--- config.mk ---
export PLATFORM = ihp-sg13g2
export DESIGN_NAME = axis_fir_sym_mc
export DESIGN_NICKNAME = d
export VERILOG_FILES = /design/src/rtl/axis_fir_sym_pkg.sv /design/src/rtl/axis_fir_sym_delay_line.sv /design/src/rtl/axis_fir_sym_mc.sv
export SDC_FILE = /design/constraint.sdc
export NUM_CORES = 2
export LEC_CHECK = 0
export BUFFER_PORTS_ARGS = -buffer_cell sg13g2_buf_2
export CORE_MARGIN = 25
export CORE_UTILIZATION = 54
export DETAILED_ROUTE_END_ITERATION = 10
export MAX_ROUTING_LAYER = Metal4
export PLACE_DENSITY = 0.75
export SETUP_SLACK_MARGIN = 0.2
export SLEW_MARGIN = 10
export SYNTH_ARGS = -nofsm -noshare
export SYNTH_HDL_FRONTEND = slang
export SYNTH_HIERARCHICAL = 1
export SYNTH_SLANG_ARGS = --single-unit
--- constraint.sdc ---
create_clock -name clk -period 4.78 [get_ports clk]
set_input_delay 0.717 -clock clk [delete_from_list [all_inputs] [get_ports clk]]
set_output_delay 0.717 -clock clk [all_outputs]
set_load 0.005 [all_outputs]
--- src/rtl/axis_fir_sym_pkg.sv ---
// rtl/axis_fir_sym_pkg.sv - shared FSM type, width helpers and output formatting for axis_fir_sym_mc
package axis_fir_sym_pkg;

  typedef enum logic [1:0] {ST_IDLE, ST_CALC, ST_DRAIN, ST_OUT} state_t;

  // Flush covers the three arithmetic stages plus the output formatting register.
  localparam int FLUSH_CYCLES = 4;

  function automatic int acc_width(input int dw, input int cw, input int h);
    return dw + cw + 1 + $clog2(h);
  endfunction

  function automatic int ch_width(input int n);
    return (n > 1) ? $clog2(n) : 1;
  endfunction

  function automatic logic signed [63:0] fmt_out(input logic signed [63:0] v, input int dw,
                                                 input bit sat);
    logic signed [63:0] hi;
    logic signed [63:0] lo;
    hi = (64'sd1 <<< (dw - 1)) - 64'sd1;
    lo = -(64'sd1 <<< (dw - 1));
    if (sat && (v > hi)) return hi;
    if (sat && (v < lo)) return lo;
    return v;
  endfunction

endpackage

--- src/rtl/axis_fir_sym_delay_line.sv ---
// rtl/axis_fir_sym_delay_line.sv - one channel's sample history with two mirrored read ports
module axis_fir_sym_delay_line
  import axis_fir_sym_pkg::*;
#(
  parameter int DATA_WIDTH = 16,
  parameter int N_TAPS     = 64,
  parameter int IDX_W      = $clog2(N_TAPS)
) (
  input  logic                         clk,
  input  logic                         resetn,
  input  logic                         en,
  input  logic signed [DATA_WIDTH-1:0] din,
  input  logic        [IDX_W-1:0]      idx_a,
  input  logic        [IDX_W-1:0]      idx_b,
  output logic signed [DATA_WIDTH-1:0] tap_a,
  output logic signed [DATA_WIDTH-1:0] tap_b
);

  logic signed [DATA_WIDTH-1:0] taps [N_TAPS];

  always_ff @(posedge clk) begin
    if (!resetn) begin
      for (int i = 0; i < N_TAPS; i++) taps[i] <= '0;
    end else if (en) begin
      taps[0] <= din;
      for (int i = 1; i < N_TAPS; i++) taps[i] <= taps[i-1];
    end
  end

  assign tap_a = taps[idx_a];
  assign tap_b = taps[idx_b];

endmodule

--- src/rtl/axis_fir_sym_mc.sv ---
// rtl/axis_fir_sym_mc.sv - multichannel sequential symmetric FIR on AXI-Stream, one pre-add/MAC
// AXIS_FIR_SYM_SATURATE_EN: clamp the shifted accumulator to the output range instead of wrapping.
module axis_fir_sym_mc
  import axis_fir_sym_pkg::*;
#(
  parameter int DATA_WIDTH  = 16,
  parameter int COEFF_WIDTH = 16,
  parameter int N_TAPS      = 64,
  parameter int N_CHANNELS  = 1,
  parameter int OUT_SHIFT   = 15,
  localparam int H    = N_TAPS / 2,
  localparam int AW   = $clog2(H),
  localparam int CH_W = ch_width(N_CHANNELS)
) (
  input  logic                          clk,
  input  logic                          resetn,
  input  logic        [AW-1:0]          coeff_addr,
  input  logic signed [COEFF_WIDTH-1:0] coeff_data,
  input  logic                          coeff_valid,
  output logic                          coeff_ready,
  input  logic signed [DATA_WIDTH-1:0]  s_axis_tdata,
  input  logic        [CH_W-1:0]        s_axis_tid,
  input  logic                          s_axis_tvalid,
  output logic                          s_axis_tready,
  output logic signed [DATA_WIDTH-1:0]  m_axis_tdata,
  output logic        [CH_W-1:0]        m_axis_tid,
  output logic                          m_axis_tvalid,
  input  logic                          m_axis_tready
);

  localparam int TW     = $clog2(N_TAPS);
  localparam int PW     = DATA_WIDTH + COEFF_WIDTH + 1;
  localparam int ACW    = acc_width(DATA_WIDTH, COEFF_WIDTH, H);
  localparam int NCH_P2 = 1 << CH_W;
`ifdef AXIS_FIR_SYM_SATURATE_EN
  localparam bit SAT = 1'b1;
`else
  localparam bit SAT = 1'b0;
`endif

  state_t                        state;
  logic        [AW-1:0]          cnt;
  logic        [2:0]             dcnt;
  logic        [CH_W-1:0]        cur_tid;
  logic signed [COEFF_WIDTH-1:0] coef [H];
  logic signed [DATA_WIDTH-1:0]  tap_a [NCH_P2];
  logic signed [DATA_WIDTH-1:0]  tap_b [NCH_P2];
  logic        [TW-1:0]          idx_a;
  logic        [TW-1:0]          idx_b;
  logic                          s_hs;
  logic                          tid_ok;
  logic signed [DATA_WIDTH:0]    pre;
  logic signed [COEFF_WIDTH-1:0] pre_c;
  logic signed [PW-1:0]          prod;
  logic signed [ACW-1:0]         acc;
  logic signed [ACW-1:0]         shifted;
  logic                          v1, v2, f1, f2;

  assign s_hs    = s_axis_tvalid && s_axis_tready;
  assign tid_ok  = int'(s_axis_tid) < N_CHANNELS;
  assign idx_a   = TW'(cnt);
  assign idx_b   = TW'(N_TAPS - 1) - idx_a;
  assign shifted = acc >>> OUT_SHIFT;

  // Unused slots of the power-of-two mux read as zero; cur_tid never selects them.
  for (genvar ch = 0; ch < NCH_P2; ch++) begin : g_ch
    if (ch < N_CHANNELS) begin : g_line
      axis_fir_sym_delay_line #(
        .DATA_WIDTH(DATA_WIDTH), .N_TAPS(N_TAPS), .IDX_W(TW)
      ) u_line (
        .clk   (clk),
        .resetn(resetn),
        .en    (s_hs && tid_ok && (s_axis_tid == CH_W'(ch))),
        .din   (s_axis_tdata),
        .idx_a (idx_a),
        .idx_b (idx_b),
        .tap_a (tap_a[ch]),
        .tap_b (tap_b[ch])
      );
    end else begin : g_unused
      assign tap_a[ch] = '0;
      assign tap_b[ch] = '0;
    end
  end

  // Coefficients survive reset; coeff_ready is low during reset so no write slips in.
  always_ff @(posedge clk) begin
    if (coeff_valid && coeff_ready) coef[coeff_addr] <= coeff_data;
  end

  always_ff @(posedge clk) begin
    if (!resetn) begin
      v1    <= 1'b0;
      v2    <= 1'b0;
      f1    <= 1'b0;
      f2    <= 1'b0;
      pre   <= '0;
      pre_c <= '0;
      prod  <= '0;
      acc   <= '0;
    end else begin
      v1    <= (state == ST_CALC);
      f1    <= (state == ST_CALC) && (cnt == '0);
      pre   <= {tap_a[cur_tid][DATA_WIDTH-1], tap_a[cur_tid]}
             + {tap_b[cur_tid][DATA_WIDTH-1], tap_b[cur_tid]};
      pre_c <= coef[cnt];
      v2    <= v1;
      f2    <= f1;
      prod  <= pre * pre_c;
      if (v2) acc <= f2 ? ACW'(prod) : acc + ACW'(prod);
    end
  end

  always_ff @(posedge clk) begin
    if (!resetn) begin
      state         <= ST_IDLE;
      cnt           <= '0;
      dcnt          <= '0;
      cur_tid       <= '0;
      s_axis_tready <= 1'b0;
      coeff_ready   <= 1'b0;
      m_axis_tvalid <= 1'b0;
      m_axis_tdata  <= '0;
      m_axis_tid    <= '0;
    end else begin
      case (state)
        ST_IDLE: begin
          s_axis_tready <= 1'b1;
          coeff_ready   <= 1'b1;
          // Samples on an out-of-range TID are swallowed without leaving IDLE.
          if (s_hs && tid_ok) begin
            state         <= ST_CALC;
            cur_tid       <= s_axis_tid;
            cnt           <= '0;
            s_axis_tready <= 1'b0;
            coeff_ready   <= 1'b0;
          end
        end
        ST_CALC: begin
          cnt <= cnt + 1'b1;
          if (cnt == AW'(H - 1)) begin
            state <= ST_DRAIN;
            cnt   <= '0;
            dcnt  <= '0;
          end
        end
        ST_DRAIN: begin
          dcnt <= dcnt + 1'b1;
          if (dcnt == 3'(FLUSH_CYCLES - 1)) begin
            state         <= ST_OUT;
            m_axis_tvalid <= 1'b1;
            m_axis_tdata  <= DATA_WIDTH'(fmt_out(64'(shifted), DATA_WIDTH, SAT));
            m_axis_tid    <= cur_tid;
          end
        end
        ST_OUT: begin
          if (m_axis_tready) begin
            state         <= ST_IDLE;
            m_axis_tvalid <= 1'b0;
            s_axis_tready <= 1'b1;
            coeff_ready   <= 1'b1;
          end
        end
        default: state <= ST_IDLE;
      endcase
    end
  end

endmodule
--- ihp-sg13g2_excerpts/config.mk ---
# Some lines of ihp-sg13g2/config.mk
# The design's config.mk overrides what is set with ?=.
export DONT_USE_CELLS += \
sg13g2_lgcp_1 \
sg13g2_sighold \
sg13g2_slgcp_1 \
sg13g2_dfrbp_2
export IO_PLACER_V ?= Metal2
export IO_PLACER_H ?= Metal3
export CORE_MARGIN ?= 17.5
export PLACE_DENSITY ?= 0.65
export MIN_ROUTING_LAYER    ?= Metal2
export MAX_ROUTING_LAYER    ?= Metal5
--- ihp-sg13g2_excerpts/tech.lef ---
# Some lines of ihp-sg13g2/lef/sg13g2_tech.lef
LAYER Metal1
  TYPE ROUTING ;
  DIRECTION HORIZONTAL ;
  PITCH 0.42 ;
  WIDTH 0.16 ;
END Metal1
LAYER Metal2
  TYPE ROUTING ;
  DIRECTION VERTICAL ;
  PITCH 0.48 ;
  WIDTH 0.20 ;
END Metal2
LAYER Metal3
  TYPE ROUTING ;
  DIRECTION HORIZONTAL ;
  PITCH 0.42 ;
  WIDTH 0.20 ;
END Metal3
LAYER Metal4
  TYPE ROUTING ;
  DIRECTION VERTICAL ;
  PITCH 0.48 ;
  WIDTH 0.20 ;
END Metal4
LAYER Metal5
  TYPE ROUTING ;
  DIRECTION HORIZONTAL ;
  PITCH 0.42 ;
  WIDTH 0.20 ;
END Metal5
# Some lines of ihp-sg13g2/lef/sg13g2_stdcell.lef
SITE CoreSite
  CLASS CORE ;
  SIZE 0.48 BY 3.78 ;
END CoreSite
--- ihp-sg13g2_excerpts/setRC.tcl ---
# Some lines of ihp-sg13g2/setRC.tcl
# Resistance in kohm and capacitance in pF, per um of wire. Final timing uses extracted values instead.
set_layer_rc -layer Metal2 -resistance 2.53519E-03 -capacitance 1.69121E-04
set_layer_rc -layer Metal3 -resistance 1.54329E-03 -capacitance 1.82832E-04
set_layer_rc -layer Metal4 -resistance 6.31424E-04 -capacitance 1.66454E-04
set_layer_rc -layer Metal5 -resistance 6.84051E-04 -capacitance 8.57431E-05
set_wire_rc -signal -resistance 2.07259E-03 -capacitance 1.73072E-04
set_wire_rc -clock -resistance 2.48603E-03 -capacitance 1.44812E-04
--- ihp-sg13g2_excerpts/cells.lib ---
/* An excerpt, not the whole library; the values are those that the flow read. It holds, for a
   selection of cell families, the type with the most total area after synthesis. It also covers
   part of the worst setup path after synthesis. Delay tables are given for some arcs of that path,
   cut to the rows and columns near its slews and loads. Where several tables fit an arc's edges,
   the slowest sets its delay; tables that set no delay on this path are left out. Everything else
   is left out. */
/* ihp-sg13g2/lib/sg13g2_stdcell_typ_1p20V_25C.lib */
library (sg13g2_stdcell_typ_1p20V_25C) {
  delay_model : table_lookup;
  capacitive_load_unit (1,pf);
  leakage_power_unit : "1pW";
  time_unit : "1ns";
  voltage_unit : "1V";
  input_threshold_pct_fall : 50;
  input_threshold_pct_rise : 50;
  nom_temperature : 25;
  nom_voltage : 1.2;
  output_threshold_pct_fall : 50;
  output_threshold_pct_rise : 50;
  slew_lower_threshold_pct_fall : 20;
  slew_lower_threshold_pct_rise : 20;
  slew_upper_threshold_pct_fall : 80;
  slew_upper_threshold_pct_rise : 80;
  operating_conditions (sg13g2_stdcell_typ_1p20V_25C) {
    process : 1;
    temperature : 25;
    voltage : 1.2;
  }
  lu_table_template (TIMING_DELAY_7x7ds1) {
    variable_1 : input_net_transition;
    variable_2 : total_output_net_capacitance;
  }
  cell (sg13g2_a22oi_1) {
    area : 10.8486;
    pin (Y) {
      direction : "output";
      function : "!((A1*A2)+(B1*B2))";
      max_capacitance : 0.3;
      timing () {
        related_pin : "B1";
        timing_sense : negative_unate;
        timing_type : combinational;
        when : "(A1 * !A2)";
        cell_rise (TIMING_DELAY_7x7ds1) {
          index_1 ("0.0186, 0.0966");
          index_2 ("0.001, 0.0234");
          values ( \
            "0.0570122, 0.189285", \
            "0.0875936, 0.225227" \
          );
        }
      }
    }
    pin (A1) {
      direction : "input";
      capacitance : 0.00310361;
    }
    pin (A2) {
      direction : "input";
      capacitance : 0.00309569;
    }
    pin (B1) {
      direction : "input";
      capacitance : 0.00303787;
    }
    pin (B2) {
      direction : "input";
      capacitance : 0.00301539;
    }
  }
  cell (sg13g2_and2_1) {
    area : 9.072;
    cell_leakage_power : 137.61;
    pin (X) {
      direction : "output";
      function : "(A*B)";
      max_capacitance : 0.3;
    }
    pin (A) {
      direction : "input";
      capacitance : 0.00254256;
    }
    pin (B) {
      direction : "input";
      capacitance : 0.00253612;
    }
  }
  cell (sg13g2_buf_4) {
    area : 14.5152;
    pin (X) {
      direction : "output";
      function : "A";
      max_capacitance : 1.2;
      timing () {
        related_pin : "A";
        timing_sense : positive_unate;
        timing_type : combinational;
        cell_fall (TIMING_DELAY_7x7ds1) {
          index_1 ("0.0186, 0.0966, 0.174");
          index_2 ("0.001, 0.0936");
          values ( \
            "0.0624446, 0.126646", \
            "0.0998451, 0.165055", \
            "0.124525, 0.191821" \
          );
        }
      }
    }
    pin (A) {
      direction : "input";
      capacitance : 0.00370215;
    }
  }
  cell (sg13g2_dfrbpq_1) {
    area : 48.9888;
    cell_leakage_power : 510.516;
    pin (Q) {
      direction : "output";
      function : "IQ";
      max_capacitance : 0.3;
      timing () {
        related_pin : "CLK";
        timing_sense : non_unate;
        timing_type : rising_edge;
        cell_fall (TIMING_DELAY_7x7ds1) {
          index_1 ("0.0186, 0.0966");
          index_2 ("0.001, 0.0234");
          values ( \
            "0.154285, 0.209118", \
            "0.191894, 0.246853" \
          );
        }
      }
    }
    pin (CLK) {
      direction : "input";
      capacitance : 0.00276968;
    }
    pin (D) {
      direction : "input";
      capacitance : 0.00141962;
    }
    pin (RESET_B) {
      direction : "input";
      capacitance : 0.00508666;
    }
    ff (IQ,IQN) {
      clear : "RESET_B'";
      clocked_on : "CLK";
      next_state : "D";
    }
  }
  cell (sg13g2_mux2_1) {
    area : 18.144;
    cell_leakage_power : 246.339;
    pin (X) {
      direction : "output";
      function : "(!S*A0)+(S*A1)";
      max_capacitance : 0.3;
    }
    pin (A0) {
      direction : "input";
      capacitance : 0.00278055;
    }
    pin (A1) {
      direction : "input";
      capacitance : 0.00288461;
    }
    pin (S) {
      direction : "input";
      capacitance : 0.00505031;
    }
  }
  cell (sg13g2_nand2b_1) {
    area : 9.072;
    pin (Y) {
      direction : "output";
      function : "!(!A_N*B)";
      max_capacitance : 0.3;
      timing () {
        related_pin : "A_N";
        timing_sense : positive_unate;
        timing_type : combinational;
        cell_fall (TIMING_DELAY_7x7ds1) {
          index_1 ("0.0186, 0.0966");
          index_2 ("0.001, 0.0234");
          values ( \
            "0.0626503, 0.158686", \
            "0.0948581, 0.191487" \
          );
        }
      }
    }
    pin (A_N) {
      direction : "input";
      capacitance : 0.00224218;
    }
    pin (B) {
      direction : "input";
      capacitance : 0.00302537;
    }
  }
}
Word-level counts from Yosys, hierarchy flattened
Memory sizes are Yosys's and may differ from the RTL's. A register that Yosys moved wholly into a read port is not among the register bits. Cells that the tools add are included.

Register bits after elaboration: 122. Latch bits: 0. RAM bits: 1536. Memory bits (read-only): 0. Input bits: 43. Output and inout bits: 20. Logic and storage cells: 214. Memories kept: 2.

Memory list: g_ch[0].g_line.u_line.taps (depth 64, bits a word 16, rd ports 65, clocked after Yosys merged registers in 1, write ports 64, line axis_fir_sym_delay_line.sv:19) `logic signed [DATA_WIDTH-1:0] taps [N_TAPS];`; coef (depth 32, bits a word 16, rd ports 1, clocked after Yosys merged registers in 1, write ports 1, line axis_fir_sym_mc.sv:45) `logic signed [COEFF_WIDTH-1:0] coef [H];`.

Add/sub/neg operators: 5. Multipliers: 1. Divide/modulo/power cells: 0. $lt $le $gt $ge: 2. Equal/unequal tests: 9. Shift operators: 0. Mux-type cells: 95. Bitwise gates (word level): 66. Reduce and logical (&&, ||, !) cells: 19.

Operators with widths (count): $mux 16 (70); $or 1x1->1 (64); $add 38x33->38 (1); $mux 38 (1); $mul 17x16->33 (1); $add 16x16->17 (1); $mux 6 (2); $mux 1 (10); $mux 5 (2); $pmux 5 s2 (1); $reduce_and 2->1 (5); $mux 2 (4); $pmux 2 s4 (1); $reduce_bool 2->1 (4); $ne 2x2->1 const B (3); $pmux 3 s2 (1); $sub 6x5->6 const A (1); $add 5x1->5 const B (1); $eq 5x5->1 const B (1); $logic_and 1x1->1 (5); $logic_not 5->1 (1); $eq 2x2->1 const B (2); $pmux 1 s2 (2); $reduce_and 4->1 (1); 12 further kinds (12).

Logic depth before layout (Yosys ltp)
Word-level depth: 7. Gate-level depth with buffers: 42. Gate-level depth less buffers: 35.

Cells and area by module
Netlist, hierarchy kept.

By module, submodules not included: axis_fir_sym_delay_line (times used 1, cells an instance 4472, area an instance 111105.3 µm², seq. area each 50164.5 µm²); axis_fir_sym_mc (times used 1, cells an instance 4766, area an instance 80542.8 µm², seq. area each 31401.8 µm²).

Least setup slack after synthesis
No wires, ideal clock.

Path kind: flip-flop to flip-flop. From: register cnt[3]. To: register pre[16]. Library setup time: 0.125 ns. Arrival time: 4.559 ns. Data required time: 4.655 ns. Slack: 0.096 ns. Cell stages (with the launch flop): 42. Path buffers: 8. Period minus slack after synthesis: 4.684 ns. Cells stage by stage: dfrbpq_1 -> buf_1 -> inv_1 -> buf_1 -> buf_1 -> buf_1 -> buf_4 -> inv_1 -> buf_8 -> buf_4 -> mux4_1 -> a22oi_1 -> nand2_1 -> o21ai_1 -> nor2b_1 -> o21ai_1 -> nand2_1 -> o21ai_1 -> (+6 left out) -> o21ai_1 -> a21oi_1 -> a21oi_1 -> nor2_1 -> a21o_1 -> o21ai_1 -> o21ai_1 -> o21ai_1 -> nand2b_1 -> a21oi_1 -> a21o_1 -> buf_1 -> a21o_1 -> o21ai_1 -> o21ai_1 -> o21ai_1 -> o21ai_1 -> a21oi_1.

RTL lines: from (decl) (line axis_fir_sym_mc.sv:42) `logic [AW-1:0] cnt;`; from (signal assigned) (line axis_fir_sym_mc.sv:140) `cnt <= cnt + 1'b1;`; to (signal assigned) (line axis_fir_sym_mc.sv:104) `pre <= {tap_a[cur_tid][DATA_WIDTH-1], tap_a[cur_tid]}`; to (decl) (line axis_fir_sym_mc.sv:52) `logic signed [DATA_WIDTH:0] pre;`.

Worst setup path after layout
From: register pre[2]. To: register prod[30].

Word-level cells in the longest chain between the ends: 1.

Ends and longest elaborated chain: $mul 17x16->33 (line axis_fir_sym_mc.sv:109) `prod <= pre * pre_c;`; to (signal assigned) (line axis_fir_sym_mc.sv:109); to (decl) (line axis_fir_sym_mc.sv:54) `logic signed [PW-1:0] prod;`.

No other way between the ends. A chain may end at the register's enable or synchronous reset.

Cells and area after synthesis, for the excerpt's cell types
Cells by type: dfrbpq_1 (count 1665, total area 81566.4 µm²); mux2_1 (count 1659, total area 30100.9 µm²); and2_1 (count 1132, total area 10269.5 µm²); a22oi_1 (count 136, total area 1475.4 µm²); nand2b_1 (count 102, total area 925.3 µm²); buf_4 (count 56, total area 812.9 µm²); types not in the excerpt (36) (count 4488, total area 66497.8 µm²); all cells (count 9238, total area 191648.1 µm²).

Cell delays on the worst setup path before layout
No wires, ideal clock.

Path kind: flip-flop to flip-flop. Clock arrival at the launching flip-flop: 0.0000 ns.

Arcs: dfrbpq_1 (timing arc CLK to Q, edge in and out rise to fall, input slew 0.0000 ns, fanout 2, output load 0.0107 pF, arc delay 0.1689 ns); buf_1 (timing arc A to X, edge in and out fall to fall, input slew 0.0422 ns, fanout 3, output load 0.0082 pF, arc delay 0.0804 ns); inv_1 (timing arc A to Y, edge in and out fall to rise, input slew 0.0359 ns, fanout 1, output load 0.0023 pF, arc delay 0.0288 ns); buf_1 (timing arc A to X, edge in and out rise to rise, input slew 0.0213 ns, fanout 8, output load 0.0643 pF, arc delay 0.2306 ns); buf_1 (timing arc A to X, edge in and out rise to rise, input slew 0.2687 ns, fanout 10, output load 0.0700 pF, arc delay 0.3201 ns); buf_1 (timing arc A to X, edge in and out rise to rise, input slew 0.2926 ns, fanout 10, output load 0.0298 pF, arc delay 0.2130 ns); buf_4 (timing arc A to X, edge in and out rise to rise, input slew 0.1313 ns, fanout 4, output load 0.0290 pF, arc delay 0.1494 ns); inv_1 (timing arc A to Y, edge in and out rise to fall, input slew 0.0500 ns, fanout 2, output load 0.0151 pF, arc delay 0.0673 ns); buf_8 (timing arc A to X, edge in and out fall to fall, input slew 0.0568 ns, fanout 10, output load 0.0490 pF, arc delay 0.0983 ns); buf_4 (timing arc A to X, edge in and out fall to fall, input slew 0.0348 ns, fanout 10, output load 0.0397 pF, arc delay 0.0971 ns); mux4_1 (timing arc S0 to X, edge in and out fall to fall, input slew 0.0449 ns, fanout 1, output load 0.0029 pF, arc delay 0.1662 ns); a22oi_1 (timing arc B1 to Y, edge in and out fall to rise, input slew 0.0382 ns, fanout 2, output load 0.0082 pF, arc delay 0.1077 ns); (+18 left out); o21ai_1 (timing arc A2 to Y, edge in and out fall to rise, input slew 0.0739 ns, fanout 1, output load 0.0033 pF, arc delay 0.0960 ns); o21ai_1 (timing arc B1 to Y, edge in and out rise to fall, input slew 0.0770 ns, fanout 3, output load 0.0100 pF, arc delay 0.0900 ns); nand2b_1 (timing arc A_N to Y, edge in and out fall to fall, input slew 0.0810 ns, fanout 1, output load 0.0030 pF, arc delay 0.0970 ns); a21oi_1 (timing arc A2 to Y, edge in and out fall to rise, input slew 0.0370 ns, fanout 2, output load 0.0084 pF, arc delay 0.1052 ns); a21o_1 (timing arc A1 to X, edge in and out rise to rise, input slew 0.0966 ns, fanout 1, output load 0.0023 pF, arc delay 0.1208 ns); buf_1 (timing arc A to X, edge in and out rise to rise, input slew 0.0273 ns, fanout 3, output load 0.0120 pF, arc delay 0.0858 ns); a21o_1 (timing arc A2 to X, edge in and out rise to rise, input slew 0.0588 ns, fanout 1, output load 0.0033 pF, arc delay 0.1091 ns); o21ai_1 (timing arc B1 to Y, edge in and out rise to fall, input slew 0.0328 ns, fanout 2, output load 0.0087 pF, arc delay 0.0683 ns); o21ai_1 (timing arc A2 to Y, edge in and out fall to rise, input slew 0.0830 ns, fanout 1, output load 0.0033 pF, arc delay 0.0995 ns); o21ai_1 (timing arc B1 to Y, edge in and out rise to fall, input slew 0.0782 ns, fanout 3, output load 0.0116 pF, arc delay 0.0981 ns); o21ai_1 (timing arc A2 to Y, edge in and out fall to rise, input slew 0.0906 ns, fanout 1, output load 0.0030 pF, arc delay 0.1001 ns); a21oi_1 (timing arc A1 to Y, edge in and out rise to fall, input slew 0.0764 ns, fanout 1, output load 0.0014 pF, arc delay 0.0631 ns).

Arrival time: 4.5587 ns. Data required time: 4.6550 ns. Slack: 0.0963 ns.

==> summary.txt <==
Clocking
  – Worst skew pair latency: 0.47 ns
  – Clock sink count: 1665
  – Deepest level of the CTS H-tree: 5
  – Bufs on Longest Clock Path: 4
  – Worst-path clk slew: 0.03 ns
  – TritonCTS clock tree: done
  – Library cell used as clock root buffer: sg13g2_buf_16
  – Hold buffers post-CTS: 0
  – Total clock buffers created by CTS: 258

GRT
  – Initial antenna violation count: 1
  – Maximum number of pins on one net before global-route repair: 29
  – Wire length of the first global-routing pass: 564000 um
  – Via count of the first global-routing pass: 75900
  – Sum of overflow across all layers after global routing: 0
  – Global Route Usage Sum: 0.154

Place
  – Worst slack after detailed placement: 0.0481 ns
  – Port Buffers: 62
  – Half-perimeter wire length after detailed placement: 284000 um
  – Placer Congestion: 0.578

Job
  – Reported max-cap violation count: 0

Route
  – First-pass iteration count of the detailed router: 5
  – Via count: 74000
  – Residual antenna-violating net count after detailed routing: 0
  – Per-cell via count in the routed design: 6.42
  – Initial detailed-routing violation count: 4393
  – Final routed DRC violation total: 0
  – Final Routed Wirelength: 372000 um
  – Routed length per placed instance: 32.3 um

Timing
  – Setup repair after global routing missed its margin: true
  – Total setup violations reported at the end of the flow: 0
  – Highest attainable clock frequency: 224 MHz
  – Final period utilization: 0.933
  – Final WS setup: 0.320 ns
  – Final Skew: 0.0246 ns
  – Headroom to the max-slew limit: 0.621
  – Final critical path time including I/O delays and setup: 4.46 ns
  – Setup TNS: 0 ns
  – Max-fanout violation count: 1
  – Count of final max-slew check failures: 0
  – Number of failing hold endpoints at the final stage: 0
  – Worst-Margin Slew: 0.950 ns

Setup path
  – Slowest cell on the critical path: sg13g2_dfrbpq_2
  – CP max FO: 8
  – Highest cell delay on the worst timing path: 0.25 ns
  – Setup Crit Path Kind: register to register
  – Combined buffer and inverter count along the critical path: 5
  – Cell family with most CP delay: compound AO/OA/AOI/OAI gates
  – Startpoint type of the worst setup path: register
  – Data arrival, critical path: 4.81 ns
  – Kind of capture point of the worst setup path: register
  – Required time of the critical path: 5.13 ns
  – Most frequent cell on the critical path: sg13g2_o21ai_1

Status
  – Violations in the final reports: max-fanout violations
  – Result of the run: finished with violations

Floorplan
  – Well-tap cell count: 0
  – Die Y-Extent: 646 um
  – Area of the placeable core: 0.353 mm2
  – Die outline width: 646 um
  – Initial cell density of the core: 0.543
  – Row count: 157
  – Top-Level Pins: 63
  – Total die area: 0.417 mm2

Layout
  – Share of post-route cells with drive strength above 1: 0.0513
  – Most frequent cells in the layout: sg13g2_tiehi (1666), sg13g2_mux2_1 (1658), sg13g2_dfrbpq_1 (1642)
  – Most common cell after layout, fill and taps aside: sg13g2_tiehi
  – Number of nets in the layout: 11600
  – Layout Area Growth over Synthesis: 12.4%

Yosys
  – Flops & latches, synth: 1665
  – Gate count after technology mapping: 9238
  – Post-synth design cell area: 0.192 mm2
  – Share of synthesized area occupied by flip-flops and latches: 0.426
  – Number of unique standard cell types used by synthesis: 42
  – Avg Cell Area, Syn: 20.7 um2
  – Total of warnings raised by yosys: 4

Pwr
  – Pwr Density: 178 mW/mm2
  – Worst supply voltage drop on vdd: 7.93 mV
  – Cell leakage power: 10000 nW

Hold path
  – Type of the most critical hold path: register to register
[per-stage QoR]
| step | total power, mW | cells | hold slack (ns) | utilization | instance area, um2 |
|---|---|---|---|---|---|
| after global routing | 39.3 | 11500 | 0.288 | 0.610 | 215000 |
| after CTS | 38.3 | 11400 | 0.305 | 0.606 | 214000 |
| after floorplan | 25.1 | 10900 | 0.249 | - | 204000 |
| after global placement | 25.7 | 11100 | 0.293 | 0.570 | 201000 |
| after detailed placement | 25.8 | 11100 | 0.296 | 0.570 | 201000 |
| final | 38.4 | 11500 | 0.298 | 0.610 | 215000 |
[synthesized netlist by cell type, drive strengths merged]
cell type	instances	area (um2)
or3	9	114
buf	944	11400
tielo	1	7.26
and4	10	145
a21oi	281	2610
and3	14	178
mux2	1659	30100
inv	131	731
nand2	610	4460
xor2	129	1870
nand3b	16	203
o21ai	363	3290
nor4	18	218
dfrbpq	1665	81600
mux4	740	28200
a22oi	136	1480
nor2b	70	650
nand4	47	512
xnor2	445	6460
or2	76	689
nor3	52	472
a21o	66	840
and2	1132	10300
or4	4	59.9
nand3	84	762
a221oi	45	653
nand2b	102	925
nor2	387	2810
tiehi	2	14.5
[kinds of logic after synthesis]
family / count (synthesis) / share of synthesized area
other: 3 / 0.000114
AOI/OAI and AO/OA: 891 / 0.0463
DFF: 1665 / 0.426
muxes: 2399 / 0.304
xor gates and xnor gates: 574 / 0.0435
and+or+nand+nor: 2631 / 0.117
buffers and inverters: 1075 / 0.0631
[cell type report]
cell class                 instances  area [um2]
antenna                            1        5.44
clock buffer                     274       12400
clock inverter                     1        5.44
fill                           16800      138000
inverter                         131         740
multi-input combinational       6495       98200
sequential                      1665       81600
tie                             1668       12100
timing repair buffer            1296       10300
[report_power, final]
part | switching, mW | internal, mW | total (mW)
Sequential | 0.344 | 20.0 | 20.3
Combinational | 2.18 | 3.28 | 5.46
Clock | 4.28 | 8.33 | 12.6
[flip-flops by register name (all words and copies together) (netlist names), 3 cells and up]
name / count
dcnt: 3
g_ch.g_line.u_line/taps: 1024
m_axis_tdata: 16
acc: 31
pre_c: 16
coef: 512
pre: 17
cnt: 5
prod: 31
[metal layers]
metal   GRT usage  vias to the layer above  routed length, um
Metal1          -                    37700                  -
Metal2      0.274                    34400             196000
Metal3      0.177                     2010             161000
Metal4    0.00463                        0              15100
Metal5          -                        -                  0
[worst paths after layout]
check / from / to / slack (ns) / cells past startpoint
max reg2reg: pre[2]$_SDFF_PN0_ / prod[30]$_SDFF_PN0_ / 0.32 / 33
min: f1$_SDFF_PN0_ / f2$_SDFF_PN0_ / 0.30 / 1
min reg2reg: f1$_SDFF_PN0_ / f2$_SDFF_PN0_ / 0.30 / 1
max: pre[2]$_SDFF_PN0_ / prod[30]$_SDFF_PN0_ / 0.32 / 33
[what timing repair did]
item,in CTS,in global routing
resized for setup,8,149
setup endpoints to repair,5,11
pin swaps,13,137
setup buffers,10,102
(Power assumes the default switching activity.)
